$ cat src/rtl/ahb_slave_addr_decoder.sv
`default_nettype none
// ============================================================================
// Module      : ahb_slave_addr_decoder
// Description : AHB-Lite slave address decoder for a small 16-byte register
//               map. Accepted address-phase signals are decoded and
//               registered, so the dec_* outputs describe the transfer in its
//               data phase, one cycle after acceptance. Illegal transfers get
//               the two-cycle AHB ERROR response and produce no decode.
//
//               Map (byte addresses):
//                 0x0-0x3 BUFFER  (RW)   0x4-0x5 STATUS (RO)
//                 0x6-0x7 ERROR   (RO)   0x8     OCCUP  (RO, RW if OCC_WRITABLE)
//                 0xC     TX_CTRL (RW)   0xD     FLUSH  (RW)
//
// Ports       : clk, n_rst (async, active-low)
//               hsel, htrans[1:0], haddr[ADDR_W-1:0], hsize[HSIZE_W-1:0],
//               hwrite                          - AHB address phase in
//               hready, hresp                   - HREADYOUT / HRESP out
//               dec_valid, dec_write, dec_region[2:0], dec_byte_en[3:0]
//                                               - registered decode result
//
// Options     : define ADDR_DECODER_ALIGN_CHECK_EN to also reject misaligned
//               halfword/word transfers with an ERROR response.
//
// Revision    : 1.0 - initial release
// ============================================================================
module ahb_slave_addr_decoder #(
    parameter int ADDR_W       = 4,
    parameter int HSIZE_W      = 3,
    parameter int OCC_WRITABLE = 0
) (
    input  logic               clk,
    input  logic               n_rst,
    input  logic               hsel,
    input  logic [1:0]         htrans,
    input  logic [ADDR_W-1:0]  haddr,
    input  logic [HSIZE_W-1:0] hsize,
    input  logic               hwrite,
    output logic               hready,
    output logic               hresp,
    output logic               dec_valid,
    output logic               dec_write,
    output logic [2:0]         dec_region,
    output logic [3:0]         dec_byte_en
);

    localparam logic [2:0] c_rgn_buffer  = 3'd0;
    localparam logic [2:0] c_rgn_status  = 3'd1;
    localparam logic [2:0] c_rgn_error   = 3'd2;
    localparam logic [2:0] c_rgn_occup   = 3'd3;
    localparam logic [2:0] c_rgn_tx_ctrl = 3'd4;
    localparam logic [2:0] c_rgn_flush   = 3'd5;
    localparam logic [2:0] c_rgn_none    = 3'd7;

    typedef enum logic [1:0] {
        ST_IDLE = 2'd0,
        ST_ERR1 = 2'd1,
        ST_ERR2 = 2'd2
    } state_t;

    state_t     r_state;
    logic       r_hready;
    logic       r_hresp;

    logic       w_accept;
    logic       w_err;
    logic       w_mapped;
    logic       w_ro;
    logic       w_size_bad;
    logic       w_overrun;
    logic       w_misalign;
    logic [2:0] w_region;
    logic [1:0] w_base_lo;   // region base, low two bits (offsets never exceed 3)
    logic [2:0] w_rgn_size;  // region length in bytes
    logic [2:0] w_nbytes;
    logic [3:0] w_mask;
    logic [1:0] w_off;
    logic [3:0] w_end;
    logic [3:0] w_byte_en;

    assign hready   = r_hready;
    assign hresp    = r_hresp;

    // hready is low only in ERR1, so nothing is accepted there.
    assign w_accept = hsel & htrans[1] & r_hready;

    // ------------------------------------------------------------------
    // Address-phase decode
    // ------------------------------------------------------------------
    always_comb begin
        w_mapped   = 1'b1;
        w_ro       = 1'b0;
        w_region   = c_rgn_none;
        w_base_lo  = 2'd0;
        w_rgn_size = 3'd1;
        case (haddr[3:0])
            4'h0, 4'h1, 4'h2, 4'h3: begin
                w_region   = c_rgn_buffer;
                w_rgn_size = 3'd4;
            end
            4'h4, 4'h5: begin
                w_region   = c_rgn_status;
                w_rgn_size = 3'd2;
                w_ro       = 1'b1;
            end
            4'h6, 4'h7: begin
                w_region   = c_rgn_error;
                w_base_lo  = 2'd2;
                w_rgn_size = 3'd2;
                w_ro       = 1'b1;
            end
            4'h8: begin
                w_region   = c_rgn_occup;
                w_ro       = (OCC_WRITABLE == 0);
            end
            4'hC: w_region = c_rgn_tx_ctrl;
            4'hD: begin
                w_region   = c_rgn_flush;
                w_base_lo  = 2'd1;
            end
            default: w_mapped = 1'b0;
        endcase
        // Any address bit above bit 3 set means the access is outside the map.
        if ((haddr >> 4) != '0) begin
            w_mapped = 1'b0;
        end
    end

    always_comb begin
        w_nbytes = 3'd4;
        w_mask   = 4'b1111;
        case (hsize[1:0])
            2'd0: begin
                w_nbytes = 3'd1;
                w_mask   = 4'b0001;
            end
            2'd1: begin
                w_nbytes = 3'd2;
                w_mask   = 4'b0011;
            end
            default: begin
                w_nbytes = 3'd4;
                w_mask   = 4'b1111;
            end
        endcase
    end

    assign w_size_bad = (hsize > HSIZE_W'(2));
    assign w_off      = haddr[1:0] - w_base_lo;
    assign w_end      = {2'b00, w_off} + {1'b0, w_nbytes};
    assign w_overrun  = (w_end > {1'b0, w_rgn_size});
    // Shifting in a 4-bit context drops lanes past byte 3.
    assign w_byte_en  = w_mask << w_off;

`ifdef ADDR_DECODER_ALIGN_CHECK_EN
    assign w_misalign = ((hsize[1:0] == 2'd1) && haddr[0]) ||
                        ((hsize[1:0] == 2'd2) && (haddr[1:0] != 2'd0));
`else
    assign w_misalign = 1'b0;
`endif

    assign w_err = ~w_mapped | w_size_bad | (hwrite & w_ro) | w_overrun | w_misalign;

    // ------------------------------------------------------------------
    // Error-response FSM (two-cycle AHB ERROR)
    // ------------------------------------------------------------------
    always_ff @(posedge clk or negedge n_rst) begin
        if (!n_rst) begin
            r_state  <= ST_IDLE;
            r_hready <= 1'b1;
            r_hresp  <= 1'b0;
        end else begin
            case (r_state)
                ST_IDLE: begin
                    if (w_accept && w_err) begin
                        r_state  <= ST_ERR1;
                        r_hready <= 1'b0;
                        r_hresp  <= 1'b1;
                    end
                end
                ST_ERR1: begin
                    r_state  <= ST_ERR2;
                    r_hready <= 1'b1;
                    r_hresp  <= 1'b1;
                end
                ST_ERR2: begin
                    // A transfer accepted in ERR2 may itself be illegal.
                    if (w_accept && w_err) begin
                        r_state  <= ST_ERR1;
                        r_hready <= 1'b0;
                        r_hresp  <= 1'b1;
                    end else begin
                        r_state  <= ST_IDLE;
                        r_hready <= 1'b1;
                        r_hresp  <= 1'b0;
                    end
                end
                default: begin
                    r_state  <= ST_IDLE;
                    r_hready <= 1'b1;
                    r_hresp  <= 1'b0;
                end
            endcase
        end
    end

    // ------------------------------------------------------------------
    // Data-phase decode registers
    // ------------------------------------------------------------------
    always_ff @(posedge clk or negedge n_rst) begin
        if (!n_rst) begin
            dec_valid   <= 1'b0;
            dec_write   <= 1'b0;
            dec_region  <= c_rgn_none;
            dec_byte_en <= 4'b0000;
        end else if (w_accept && !w_err) begin
            dec_valid   <= 1'b1;
            dec_write   <= hwrite;
            dec_region  <= w_region;
            dec_byte_en <= w_byte_en;
        end else begin
            dec_valid   <= 1'b0;
            dec_write   <= 1'b0;
            dec_region  <= c_rgn_none;
            dec_byte_en <= 4'b0000;
        end
    end

endmodule
`default_nettype wire

$ cat config.mk
export PLATFORM = ihp-sg13g2
export DESIGN_NAME = ahb_slave_addr_decoder
export DESIGN_NICKNAME = d
export VERILOG_FILES = /design/src/rtl/ahb_slave_addr_decoder.sv
export SDC_FILE = /design/constraint.sdc
export NUM_CORES = 1
export LEC_CHECK = 0
export BUFFER_PORTS_ARGS = -buffer_cell sg13g2_buf_2
export CORE_AREA = 18 18 81 84
export CTS_BUF_LIST = sg13g2_buf_8
export DETAILED_ROUTE_END_ITERATION = 7
export DIE_AREA = 0 0 99 102
export RECOVER_POWER = 25
export SLEW_MARGIN = 0
export SYNTH_ARGS = -nofsm -noshare
export SYNTH_HDL_FRONTEND = slang
export SYNTH_SLANG_ARGS = --single-unit
$ cat constraint.sdc
create_clock -name clk -period 2.2 [get_ports clk]
set_input_delay 0.11 -clock clk [delete_from_list [all_inputs] [get_ports clk]]
set_output_delay 0.11 -clock clk [all_outputs]
set_load 0.01 [all_outputs]
# == Yosys cells after proc, flatten, opt, wreduce, memory -nomap -nowiden ==
# Cells that the tools add are included.
# word_totals
register_bits,13
inputBits,13
output_inout_bits,11
wordCells,65
# classes
add_sub_neg,2
magnitude_cmp,2
n_eq_ne,14
shifts,1
mux,20
bitwise_logic,7
n_reduce_logical,12
# ops
cell,count
case mux 3 bit (6 select lines),1
equality test 4 x 3 -> 1 bit (second input constant),4
equality test 4 bit (second input constant),3
case mux 3 bit (2 select lines),2
OR reduction 11 bit,1
2-to-1 mux 1 bit,9
equality test 4 x 2 -> 1 bit (second input constant),2
case mux 4 bit (2 select lines),1
OR reduction 4 bit,2
case mux 2 bit (3 select lines),1
OR reduction 5 bit,1
adder 2 x 3 -> 4 bit,1
equality test 2 x 1 -> 1 bit (second input constant),2
equality test 4 x 1 -> 1 bit (second input constant),1
greater-than comparator 4 x 3 -> 1 bit,1
zero test 2 bit,2
zero test 4 bit,1
2-to-1 mux 4 bit,1
case mux 2 bit (2 select lines),1
OR reduction 2 bit,2
left shift 4 x 2 -> 4 bit,1
AND 1 bit,3
greater-than comparator 3 x 2 -> 1 bit (second input constant),1
2-to-1 mux 3 bit,1
other kinds (10),13

# == Depth between registers and ports, before layout ==
# Gate-level depths: netlist (run 1).
# depth
word_depth,10
ltp_mapped,5
depth_no_buf,4

# == Worst setup path after synthesis (run 1) ==
# OpenSTA, ideal clock, no wires.
# synth_timing
path_type,reg-to-reg
start,reg r_hready (netlist: hready)
end,reg dec_region[1]
setup_time_ns,0.138
arrival_time_ns,0.691
t_required_ns,2.062
path_slack_ns,1.371
path_stages_with_launch,6
path_buffers,1
period_less_slack_ns,0.829
cell_sequence,dfrbpq_1 -> nor2b_1 -> nand4_1 -> or3_1 -> buf_4 -> a221oi_1
# synth_via
elab_chain_len,3
# synth_lines
item,line_no,text
from (decl),62,logic r_hready;
from (signal assigned),170,r_hready <= 1'b1;
from (signal assigned),177,r_hready <= 1'b0;
from (signal assigned),183,r_hready <= 1'b1;
AND 1 bit,85,assign w_accept = hsel & htrans[1] & r_hready;
logical AND 1 bit,216,end else if (w_accept && !w_err) begin
2-to-1 mux 3 bit,216,
to (signal assigned),214,dec_region <= c_rgn_none;
to (signal assigned),219,dec_region <= w_region;
to (signal assigned),224,dec_region <= c_rgn_none;
to (decl),43,"output logic [2:0] dec_region,"
# No other way between the ends.
# A chain may end at the register's enable or synchronous reset.

# == Final worst setup path (run 1) ==
# Ends and elaborated chain as after synthesis.

==> results of run 1 <==
## worst max-delay path by stage
stage / endpoint / depth (start not counted)
global placement: dec_region[1] / 5
CTS: dec_region[1] / 4
global route: dec_region[1] / 4
floorplan: dec_region[1] / 5
detailed placement: dec_region[1] / 5
finish: dec_region[1] / 4
## cell usage after synthesis, drive strengths merged, types with 2 or more instances
library cell,number
dfrbpq,13
nor2,6
nor3,2
a21oi,4
a221oi,2
nand2,3
nand3b,3
nor2b,5
inv,11
o21ai,8
## metal layers
layer | global-route usage (%) | share of wire (%) | vias up
Metal1 | - | - | 277
Metal3 | 4.35 | 49 | 2
Metal5 | 0 | 0 | -
Metal2 | 6.68 | 51 | 215
Metal4 | 0 | 0.27 | 0
## layout make-up
type                            instances  area share [%]
Multi-Input combinational cell         40            29.3
Sequential cell                        13            46.3
Timing Repair Buffer                   23            14.5
Clock buffer                            3            5.15
Inverter                               11            4.35
Clock inverter                          1           0.396
## per-stage QoR
stage	cell area (sq um)	utilization, %	power (mW)	setup WS, ns	instances
floorplan	1110	-	0.399	1.37	65
global placement	1310	32.6	0.431	1.19	87
detailed placement	1310	32.6	0.432	1.19	87
CTS	1380	34.5	0.585	1.28	91
global route	1380	34.3	0.603	1.16	91
finish	1380	34.3	0.580	1.29	91
## state kept, by name (all words and copies together) (netlist names)
register and count:
dec_byte_en 4, hresp 1, dec_write 1, dec_valid 1
hready 1, dec_region 3, r_state 2
## kinds of logic after synthesis
group | share of synthesized area, %
AO/OA/AOI/OAI | 12.4
XOR/XNOR | 2.61
buffers and inverters | 6.68
multiplexers | 1.79
flip-flops | 57.2
AND/OR/NAND/NOR | 19.4
## power by group through the flow
stage | logic, mW | registers, mW | clock network [mW]
after floorplan | 0.0345 | 0.364 | 0
after global placement | 0.0675 | 0.364 | 0
after detailed placement | 0.0680 | 0.365 | 0
after CTS | 0.0682 | 0.362 | 0.155
after global routing | 0.0756 | 0.363 | 0.165
final | 0.0666 | 0.361 | 0.153
## worst reg2reg max path, delay by kind of cell, from the launching register on
family / cells / stage delay, ns
and+or+nand+nor: 3 / 0.48
DFF: 1 / 0.19
AOI/OAI and AO/OA: 1 / 0.10
==> key figures, run 1 <==
Finish
  – # fillers: 278
  – Most common cell after layout, fill and taps aside: buf_2
  – Most frequent cells in the layout: buf_2 (18), dfrbpq_1 (13), inv_1 (12), o21ai_1 (8), nor2_1 (6)
  – Multi-input gate area: 403 sq um
  – Layout Nets: 105
  – # diodes: 0
  – Register Area: 637 sq um
  – Synthesis-to-layout area growth: 23.5%
  – Fraction of layout cells with a size suffix above 1: approximately a quarter

Yosys
  – Synth warnings: 1
  – Cell variety after synth: 18
  – Area leader, netlist: dfrbpq_1
  – Syn Area/Cell: between 15 and 20 sq um
  – Primary FF master, synth: dfrbpq_1
  – Register area share after synthesis: a little under three fifths
  – Top post-synthesis cells by area: dfrbpq_1 (57%), o21ai_1 (6.5%), inv_1 (5.4%), nor2b_1 (4.1%), nor2_1 (3.9%)
  – Syn nets: about 80
  – Flops & latches, synth: 13
  – Synthesized netlist cell count: between 60 and 70
  – Top cell type's share of synthesized area: between 50 and 60%
  – Area of the mapped netlist: around 1100 sq um

STA
  – Worst-margin pin slew: 0.205 ns
  – Tcrit/Tclk final: around 42%
  – Final setup violating endpoints: 0
  – Setup Skew: between 0.0008 and 0.0009 ns
  – Relative slew slack: between 90% and 100%
  – Pins over their fanout limit: 0
  – TNS Setup: 0 ns
  – Max Clk Rate: roughly 1100 MHz
  – RSZ-0062 raised after global routing: false
  – Minimum clock period: 0.913 ns
  – Final Hold Viols: 0
  – Slew Viols, Final: 0
  – Hold_ws: ~0.16 ns

Floorplan
  – Die Span Y: about 100 microns
  – Starting Density: between 20% and 30%
  – Width of the die: approximately 99 microns
  – Core ar.: ~4000 sq um
  – Std-Cell Rows: 17
  – Die area: around 10000 sq um
  – Num ports: 24
  – # Taps: 0

Power
  – Worst vdd ir: 1970 uV
  – Combinational share of power: around 12%
  – Part of the power in registers: 62.2%
  – Switching Power: about 94 uW
  – Internal: between 400 and 500 uW
  – Pwr/cell area: between 400 and 500 nW/um^2
  – Clock group share of total power: between 20% and 30%
  – Switch share: 16.2%
  – Leakage power total: 168 nW

Clock tree
  – CTS Buffer Depth: 2
  – Htree depth: 1
  – Worst skew pair latency: about 0.13 ns
  – Total CTS buffers: 3
  – Clock root buffer: buf_8
  – Clk sinks: 13
  – Post-CTS sizing: 0
  – CTS tree: done
  – Post CTS Setup Buffer Count: 0
  – Hold_buf cts: 0
  – Worst-path clk slew: ~0.030 ns

Worst setup path
  – RR Startpoint: hready
  – Worst-path cell chain: nor2b_1, nand4_1, or3_1, a221oi_1
  – Worst Path Buf+Inv: 0
  – Critical path type: register to register
  – CP Launch Point: hready
  – Critical Path Fanout Max: 7
  – R2R depth: 4
  – Data arrival time of the critical path: roughly 0.9 ns
  – Critical-path top delay cell: or3_1
  – Kind of end point of the critical path: register
  – R2R Path End: dec_region[1]
  – Worst EP required: ~2.2 ns
  – Crit start category: register
  – R2r setup slk: between 1 and 1.5 ns
  – CP delay by family, top: simple AND/OR/NAND/NOR gates
  – Critical Path Max Stage Delay: roughly 0.25 ns

Routing
  – Routed Antenna Nets: 0
  – Wl on Metal2: between 900 and 1000 microns
  – Metal4 wire length: roughly 5 microns
  – Routed len/inst: between 20 and 25 microns
  – Drt total wl: ~1800 microns
  – Drt first pass iters: 4
  – 1st-iter DRT viols: 33
  – DR WL Metal3: approximately 900 microns
  – Drc violations: 0
  – Mean number of vias per cell: about 5.4
  – Via count: 494

Global route
  – Vias in the first global route: between 500 and 600
  – Pin count of the biggest net entering global routing: 9
  – Global-route wire length before repair: 3020 microns
  – GRT Residual Overflow: 0
  – Gr usage total: 2.70%
  – Antenna violations before repair: 0

Worst hold path
  – Worst Hold Class: primary input to register
  – Hold depth: 3
  – WHS Endpoint: dec_write
  – Hold path startpoint: hwrite

Run status
  – Outcome: complete, no violations

Flow run
  – MaxCap Viol Count: 0

Placed design
  – I/O Buffers: 22
  – Post-DP HPWL: around 1500 microns
  – Routability cong.: around 0.50
Note: power is estimated with default switching activity, not from simulation.
==> run 2: changes to the inputs <==
clock period = 0.8 ns   (was 2.2 ns; I/O delays follow)
==> run 2 against run 1 <==
Against the previous run: the flow now finishes with violations (negative setup slack); cell area is 13% higher; core utilization up 4.4 points; highest routed layer unchanged; total power increased to 2.8 times the previous value; first-iteration DRC count up 45%; via count increased by 13%; setup slack got worse by 1.3 ns.
==> key figures, run 2 (synthesis results as in run 1) <==
Run status
  – Outcome: finished with violations
  – Failing checks: negative setup slack

STA
  – Tcrit/Tclk final: 103% (+62 points)
  – Minimum clock period: 0.825 ns (-0.0880 ns)
  – TNS Setup: -0.0954 ns (-0.0954 ns)
  – Max Clk Rate: 1210 MHz (+11%)
  – Pins over their fanout limit: 0 (unchanged)
  – Setup Skew: 0.00178 ns (+0.000908 ns)
  – Worst-margin pin slew: 0.212 ns (+0.00682 ns)
  – Slew Viols, Final: 0 (unchanged)
  – Final Hold Viols: 0 (unchanged)
  – Final setup violating endpoints: 6 (+6)
  – Relative slew slack: 91.5% (-0.27 points)
  – Setup ws final: -0.0252 ns (-1.31 ns)
  – RSZ-0062 raised after global routing: true

Global route
  – Global-route wire length before repair: 3500 microns (+16%)
  – Pin count of the biggest net entering global routing: 9 (unchanged)
  – Vias in the first global route: 600 (+7.7%)
  – Antenna violations before repair: 0 (unchanged)
  – GRT Residual Overflow: 0 (unchanged)
  – Gr usage total: 3.17% (+0.47 points)

Routing
  – Mean number of vias per cell: 4.99 (-8.1%)
  – Via count: 559 (+13%)
  – 1st-iter DRT viols: 48 (+45%)
  – Drt total wl: 2060 microns (+13%)
  – Drt first pass iters: 4 (unchanged)
  – Routed len/inst: 18.4 microns (-8.5%)
  – Routed Antenna Nets: 0 (unchanged)
  – Drc violations: 0 (unchanged)

Floorplan
  – Die area: 10100 sq um (unchanged)
  – Num ports: 24 (unchanged)
  – # Taps: 0 (unchanged)
  – Die Span Y: 102 microns (unchanged)
  – Core ar.: 4010 sq um (unchanged)
  – Std-Cell Rows: 17 (unchanged)
  – Width of the die: 99 microns (unchanged)
  – Starting Density: 27.8% (unchanged)

Finish
  – Top Registers: dec_byte_en: 4 flops, dec_region: 3 flops, r_state: 2 flops
  – Fraction of layout cells with a size suffix above 1: 28.6% (+3.3 points)
  – Most frequent cells in the layout: buf_2 (23), buf_1 (21), dfrbpq_1 (13), inv_1 (12), o21ai_1 (8)
  – # fillers: 271 (-2.5%)
  – Layout Nets: 126 (+20%)
  – Most common cell after layout, fill and taps aside: buf_2
  – Largest register by flop count: dec_byte_en
  – Core Util, Final: 38.7% (+4.4 points)
  – Max FFs per register: 4 (unchanged)
  – Synthesis-to-layout area growth: 39.3%
  – # diodes: 0 (unchanged)
  – Non-Filler Instances: 112 (+23%)

Worst setup path
  – Worst setup endpoint: dec_byte_en[1]
  – CP Launch Point: hready
  – Crit start category: register
  – CP delay by family, top: simple AND/OR/NAND/NOR gates
  – R2R depth: 5 (+1)
  – Critical path type: register to register
  – Worst Path Buf+Inv: 1 (+1)
  – Critical-path top delay cell: or4_2
  – RR Startpoint: hready
  – Crit path depth: 5 (+1)
  – Critical Path Max Stage Delay: 0.21 ns (-0.04 ns)
  – Worst EP required: 0.81 ns (-1.38 ns)
  – Worst-path cell chain: nor2b_2, nand4_1, buf_1, or4_2, a21oi_2
  – Kind of end point of the critical path: register
  – Data arrival time of the critical path: 0.83 ns (-0.07 ns)
  – Critical Path Fanout Max: 2 (-5)
  – R2r setup slk: -0.03 ns (-1.31 ns)
  – R2R Path End: dec_byte_en[1]

Placed design
  – Placed Cells incl. Taps: 105 (+21%)
  – Post-DP HPWL: 1770 microns (+15%)
  – Post-Place Setup Slack: -0.0629 ns (-1.25 ns)
  – Routability cong.: 0.496 (-1.4%)
  – I/O Buffers: 22 (unchanged)

Clock tree
  – Worst-path clk slew: 0.03 ns (about the same)
  – Htree depth: 1 (unchanged)
  – Clk sinks: 13 (unchanged)
  – CTS Buffer Depth: 2 (unchanged)
  – CTS tree: done
  – Hold_buf cts: 0 (unchanged)
  – Clock root buffer: buf_8
  – Worst skew pair latency: 0.13 ns (about the same)
  – Total CTS buffers: 3 (unchanged)

Flow run
  – MaxCap Viol Count: 0 (unchanged)

Power
  – Pwr/cell area: 1060 nW/um^2 (+150%)
  – Leakage power total: 158 nW (-5.9%)
  – Worst vdd ir: 2120 uV (+7.3%)

Worst hold path
  – Worst Hold Class: primary input to register
## run 2: changes by cell type in the layout (fill, tap and decap cells not counted)
| cell | change |
|---|---|
| nor2b_1 | -1 |
| a21oi_2 | +1 |
| or3_1 | -1 |
| a21oi_1 | -1 |
| buf_1 | +16 |
| nor2b_2 | +1 |
| buf_2 | +5 |
| nor2_1 | -1 |
| or3_2 | +1 |
| nor2_2 | +1 |
## run 2: what timing repair did
action	CTS	global route
gates resized for setup	1	4
setup buffers	3	2
pin swaps	5	5
setup endpoints to repair	8	12
hold endpoints to repair	0	0
## run 2: report_power, final
part	internal [mW]	total [mW]	switching (mW)
Combinational	0.122	0.237	0.115
Clock	0.280	0.420	0.140
Sequential	0.969	0.990	0.0210
Total	1.37	1.65	0.276
## run 2: area by class of cell
type	count	area, sq um	area share, %
clock buffers	3	70.8	4.56
inverters	11	59.9	3.86
multi-input cells	40	417	26.9
flip-flops and latches	13	637	41.1
clock inverters	1	5.44	0.351
repair buffers	44	361	23.3
## run 2: worst min path at each step
stage | startpoint | slack [ns] | cells past startpoint | end
2_1_floorplan | haddr[1] | 0.12 | 1 | dec_region[1]
3_3_place_gp | hwrite | 0.24 | 3 | dec_write
5_1_grt | hwrite | 0.11 | 3 | dec_write
6_report | hwrite | 0.1 | 3 | dec_write
4_1_cts | hwrite | 0.1 | 3 | dec_write
3_5_place_dp | hwrite | 0.23 | 3 | dec_write
## run 2: stage by stage
stage	cell area [sq um]	power [mW]	hold slack (ns)
6_report	1550	1.65	0.0982
5_1_grt	1550	1.72	0.112
4_1_cts	1540	1.66	0.0988
3_5_place_dp	1440	1.22	0.233
3_3_place_gp	1440	1.22	0.235
2_1_floorplan	1110	1.10	0.121
## run 2: metal layers
| metal | routed length (microns) | track usage (%) | up-vias | share of wire [%] |
|---|---|---|---|---|
| Metal1 | - | - | 322 | - |
| Metal2 | 1220 | 9.17 | 229 | 59 |
| Metal3 | 823 | 4.05 | 8 | 40 |
| Metal4 | 16 | 0 | 0 | 0.78 |
| Metal5 | 0 | 0 | - | 0 |
## run 2: worst min-delay path: stages
cell and delay (ns):
buf_2 0.06, inv_1 0.06, nor2_2 0.03
==> run 3: changes to the inputs <==
PLACE_DENSITY_LB_ADDON = 0.2   (was default)
==> run 3 against run 2 <==
Against the previous run: largest cell class unchanged; wire length is 4.2% higher; critical endpoint is now dec_byte_en[0]; clock skew is 0.0017 ns lower; register-to-register slack worse by 0.02 ns; the run still ends with negative setup slack unresolved; die area stayed put.
==> key figures, run 3 (synthesis results as in run 1) <==
Run status
  – Outcome: finished with violations
  – Failing checks: negative setup slack

Routing
  – Routed Antenna Nets: 0 (unchanged)
  – Drt total wl: 2150 microns (+4.2%)
  – DR WL Metal3: 850 microns (+3.3%)
  – Via count: 558 (-0.18%)
  – Wl on Metal2: 1280 microns (+4.7%)
  – Routed len/inst: 19.2 microns (+4.2%)
  – Metal4 wire length: 18 microns (+13%)
  – 1st-iter DRT viols: 16 (-67%)
  – Drc violations: 0 (unchanged)
  – Drt first pass iters: 4 (unchanged)
  – Mean number of vias per cell: 4.98 (-0.18%)

Finish
  – Largest register by flop count: dec_byte_en
  – Layout Nets: 126 (unchanged)
  – Max FFs per register: 4 (unchanged)
  – Top Registers: dec_byte_en: 4 flops, dec_region: 3 flops, r_state: 2 flops
  – Synthesis-to-layout area growth: 38.8%
  – # diodes: 0 (unchanged)
  – Fraction of layout cells with a size suffix above 1: 26.8% (-1.8 points)
  – Most frequent cells in the layout: buf_2 (22), buf_1 (22), dfrbpq_1 (13), inv_1 (12), o21ai_1 (8)
  – Design area: 1550 sq um (-0.35%)

Worst setup path
  – Critical Path Fanout Max: 2 (unchanged)
  – Crit start category: register
  – Kind of end point of the critical path: register
  – Worst EP required: 0.80 ns (about the same)
  – R2R depth: 5 (unchanged)
  – Critical path type: register to register
  – Data arrival time of the critical path: 0.85 ns (+0.02 ns)

STA
  – Minimum clock period: 0.841 ns (+0.0157 ns)
  – Setup ws final: -0.0409 ns (-0.0157 ns)
  – Hold_ws: 0.0901 ns (-0.00808 ns)
  – Slew Viols, Final: 0 (unchanged)
  – Relative slew slack: 91.1% (-0.46 points)
  – Setup Skew: 0.000100 ns (-0.00168 ns)
  – RSZ-0062 raised after global routing: true
  – Pins over their fanout limit: 0 (unchanged)
  – Final setup violating endpoints: 4 (-2)
  – Tcrit/Tclk final: 105% (+2.0 points)
  – Max Clk Rate: 1190 MHz (-1.9%)
  – Worst-margin pin slew: 0.223 ns (+0.0116 ns)
  – Final Hold Viols: 0 (unchanged)

Worst hold path
  – Hold depth: 3 (unchanged)
  – Worst Hold Class: primary input to register

Placed design
  – Routability cong.: 0.471 (-5.2%)
  – Post-DP HPWL: 1770 microns (+0.16%)
  – I/O Buffers: 22 (unchanged)
  – Dpl cell area: 1440 sq um (unchanged)

Floorplan
  – Starting Density: 27.8% (unchanged)
  – Die area: 10100 sq um (unchanged)
  – Width of the die: 99 microns (unchanged)
  – Core ar.: 4010 sq um (unchanged)
  – Die Span Y: 102 microns (unchanged)
  – Num ports: 24 (unchanged)
  – # Taps: 0 (unchanged)
  – Std-Cell Rows: 17 (unchanged)

Power
  – Pwr Total: 1.66 mW (+0.77%)
  – Worst vdd ir: 2070 uV (-2.3%)
  – Leakage power total: 158 nW (+0.17%)
  – Pwr/cell area: 1070 nW/um^2 (+1.1%)

Global route
  – GRT Residual Overflow: 0 (unchanged)
  – Pin count of the biggest net entering global routing: 9 (unchanged)
  – Gr usage total: 3.21% (+0.042 points)
  – Antenna violations before repair: 0 (unchanged)
  – Vias in the first global route: 572 (-4.7%)
  – Global-route wire length before repair: 3430 microns (-1.9%)

Clock tree
  – CTS Buffer Depth: 2 (unchanged)
  – CTS tree: done
  – Htree depth: 1 (unchanged)
  – Clk sinks: 13 (unchanged)
  – Worst skew pair latency: 0.13 ns (about the same)
  – Hold_buf cts: 0 (unchanged)
  – Clock root buffer: buf_8
  – Worst-path clk slew: 0.03 ns (about the same)
  – Total CTS buffers: 3 (unchanged)

Flow run
  – MaxCap Viol Count: 0 (unchanged)
-- run 3: metal layers --
metal   vias up  GRT usage (%)  share of wire, %
Metal4        0              0              0.84
Metal3        4           4.46                40
Metal2      234           8.84                60
Metal1      320              -                 -
Metal5        -              0                 0
-- run 3: final timing paths --
check,start,endpoint,slack (ns)
hold / removal,hwrite,dec_write,0.09
setup reg to reg,hready,dec_byte_en[0],-0.04
min in group asynchronous,n_rst,dec_valid,0.20
hold reg to reg,r_state[1],r_state[1],0.24
setup / recovery,hready,dec_byte_en[0],-0.04
max in group asynchronous,n_rst,hready,0.31
-- run 3: power breakdown --
group	internal [mW]	total, mW	switching, mW
logic	0.122	0.238	0.116
registers	0.969	0.990	0.0211
clock network	0.280	0.432	0.152
total	1.37	1.66	0.289
-- run 3: cell type report --
class,instances,area (sq um)
Clock inverter,1,5.44
Multi-Input combinational cell,40,414
Inverter,11,59.9
Timing Repair Buffer,44,359
Clock buffer,3,70.8
Sequential cell,13,637
Fill cell,276,2460
-- run 3: timing repair --
item / 4_1_cts / 5_1_grt
setup endpoints to repair: 9 / 9
setup buffers: 2 / 1
gates resized for setup: 2 / 1
pin swaps: 3 / 2
-- run 3: critical path: stages, from the launching register on --
cell and delay [ns]:
dfrbpq_1 0.18, nor2b_2 0.06, nand4_1 0.11, buf_1 0.10, or4_2 0.21, nor2b_1 0.06
-- run 3: stage by stage --
stage / std cells / setup TNS (ns) / worst slack (ns) / utilization, %
2_1_floorplan: 65 / 0 / 0.00620 / -
3_3_place_gp: 105 / -0.347 / -0.0532 / 35.9
3_5_place_dp: 105 / -0.415 / -0.0682 / 35.9
4_1_cts: 111 / -0.323 / -0.0671 / 38.4
5_1_grt: 112 / -0.755 / -0.116 / 38.6
6_report: 112 / -0.121 / -0.0409 / 38.6
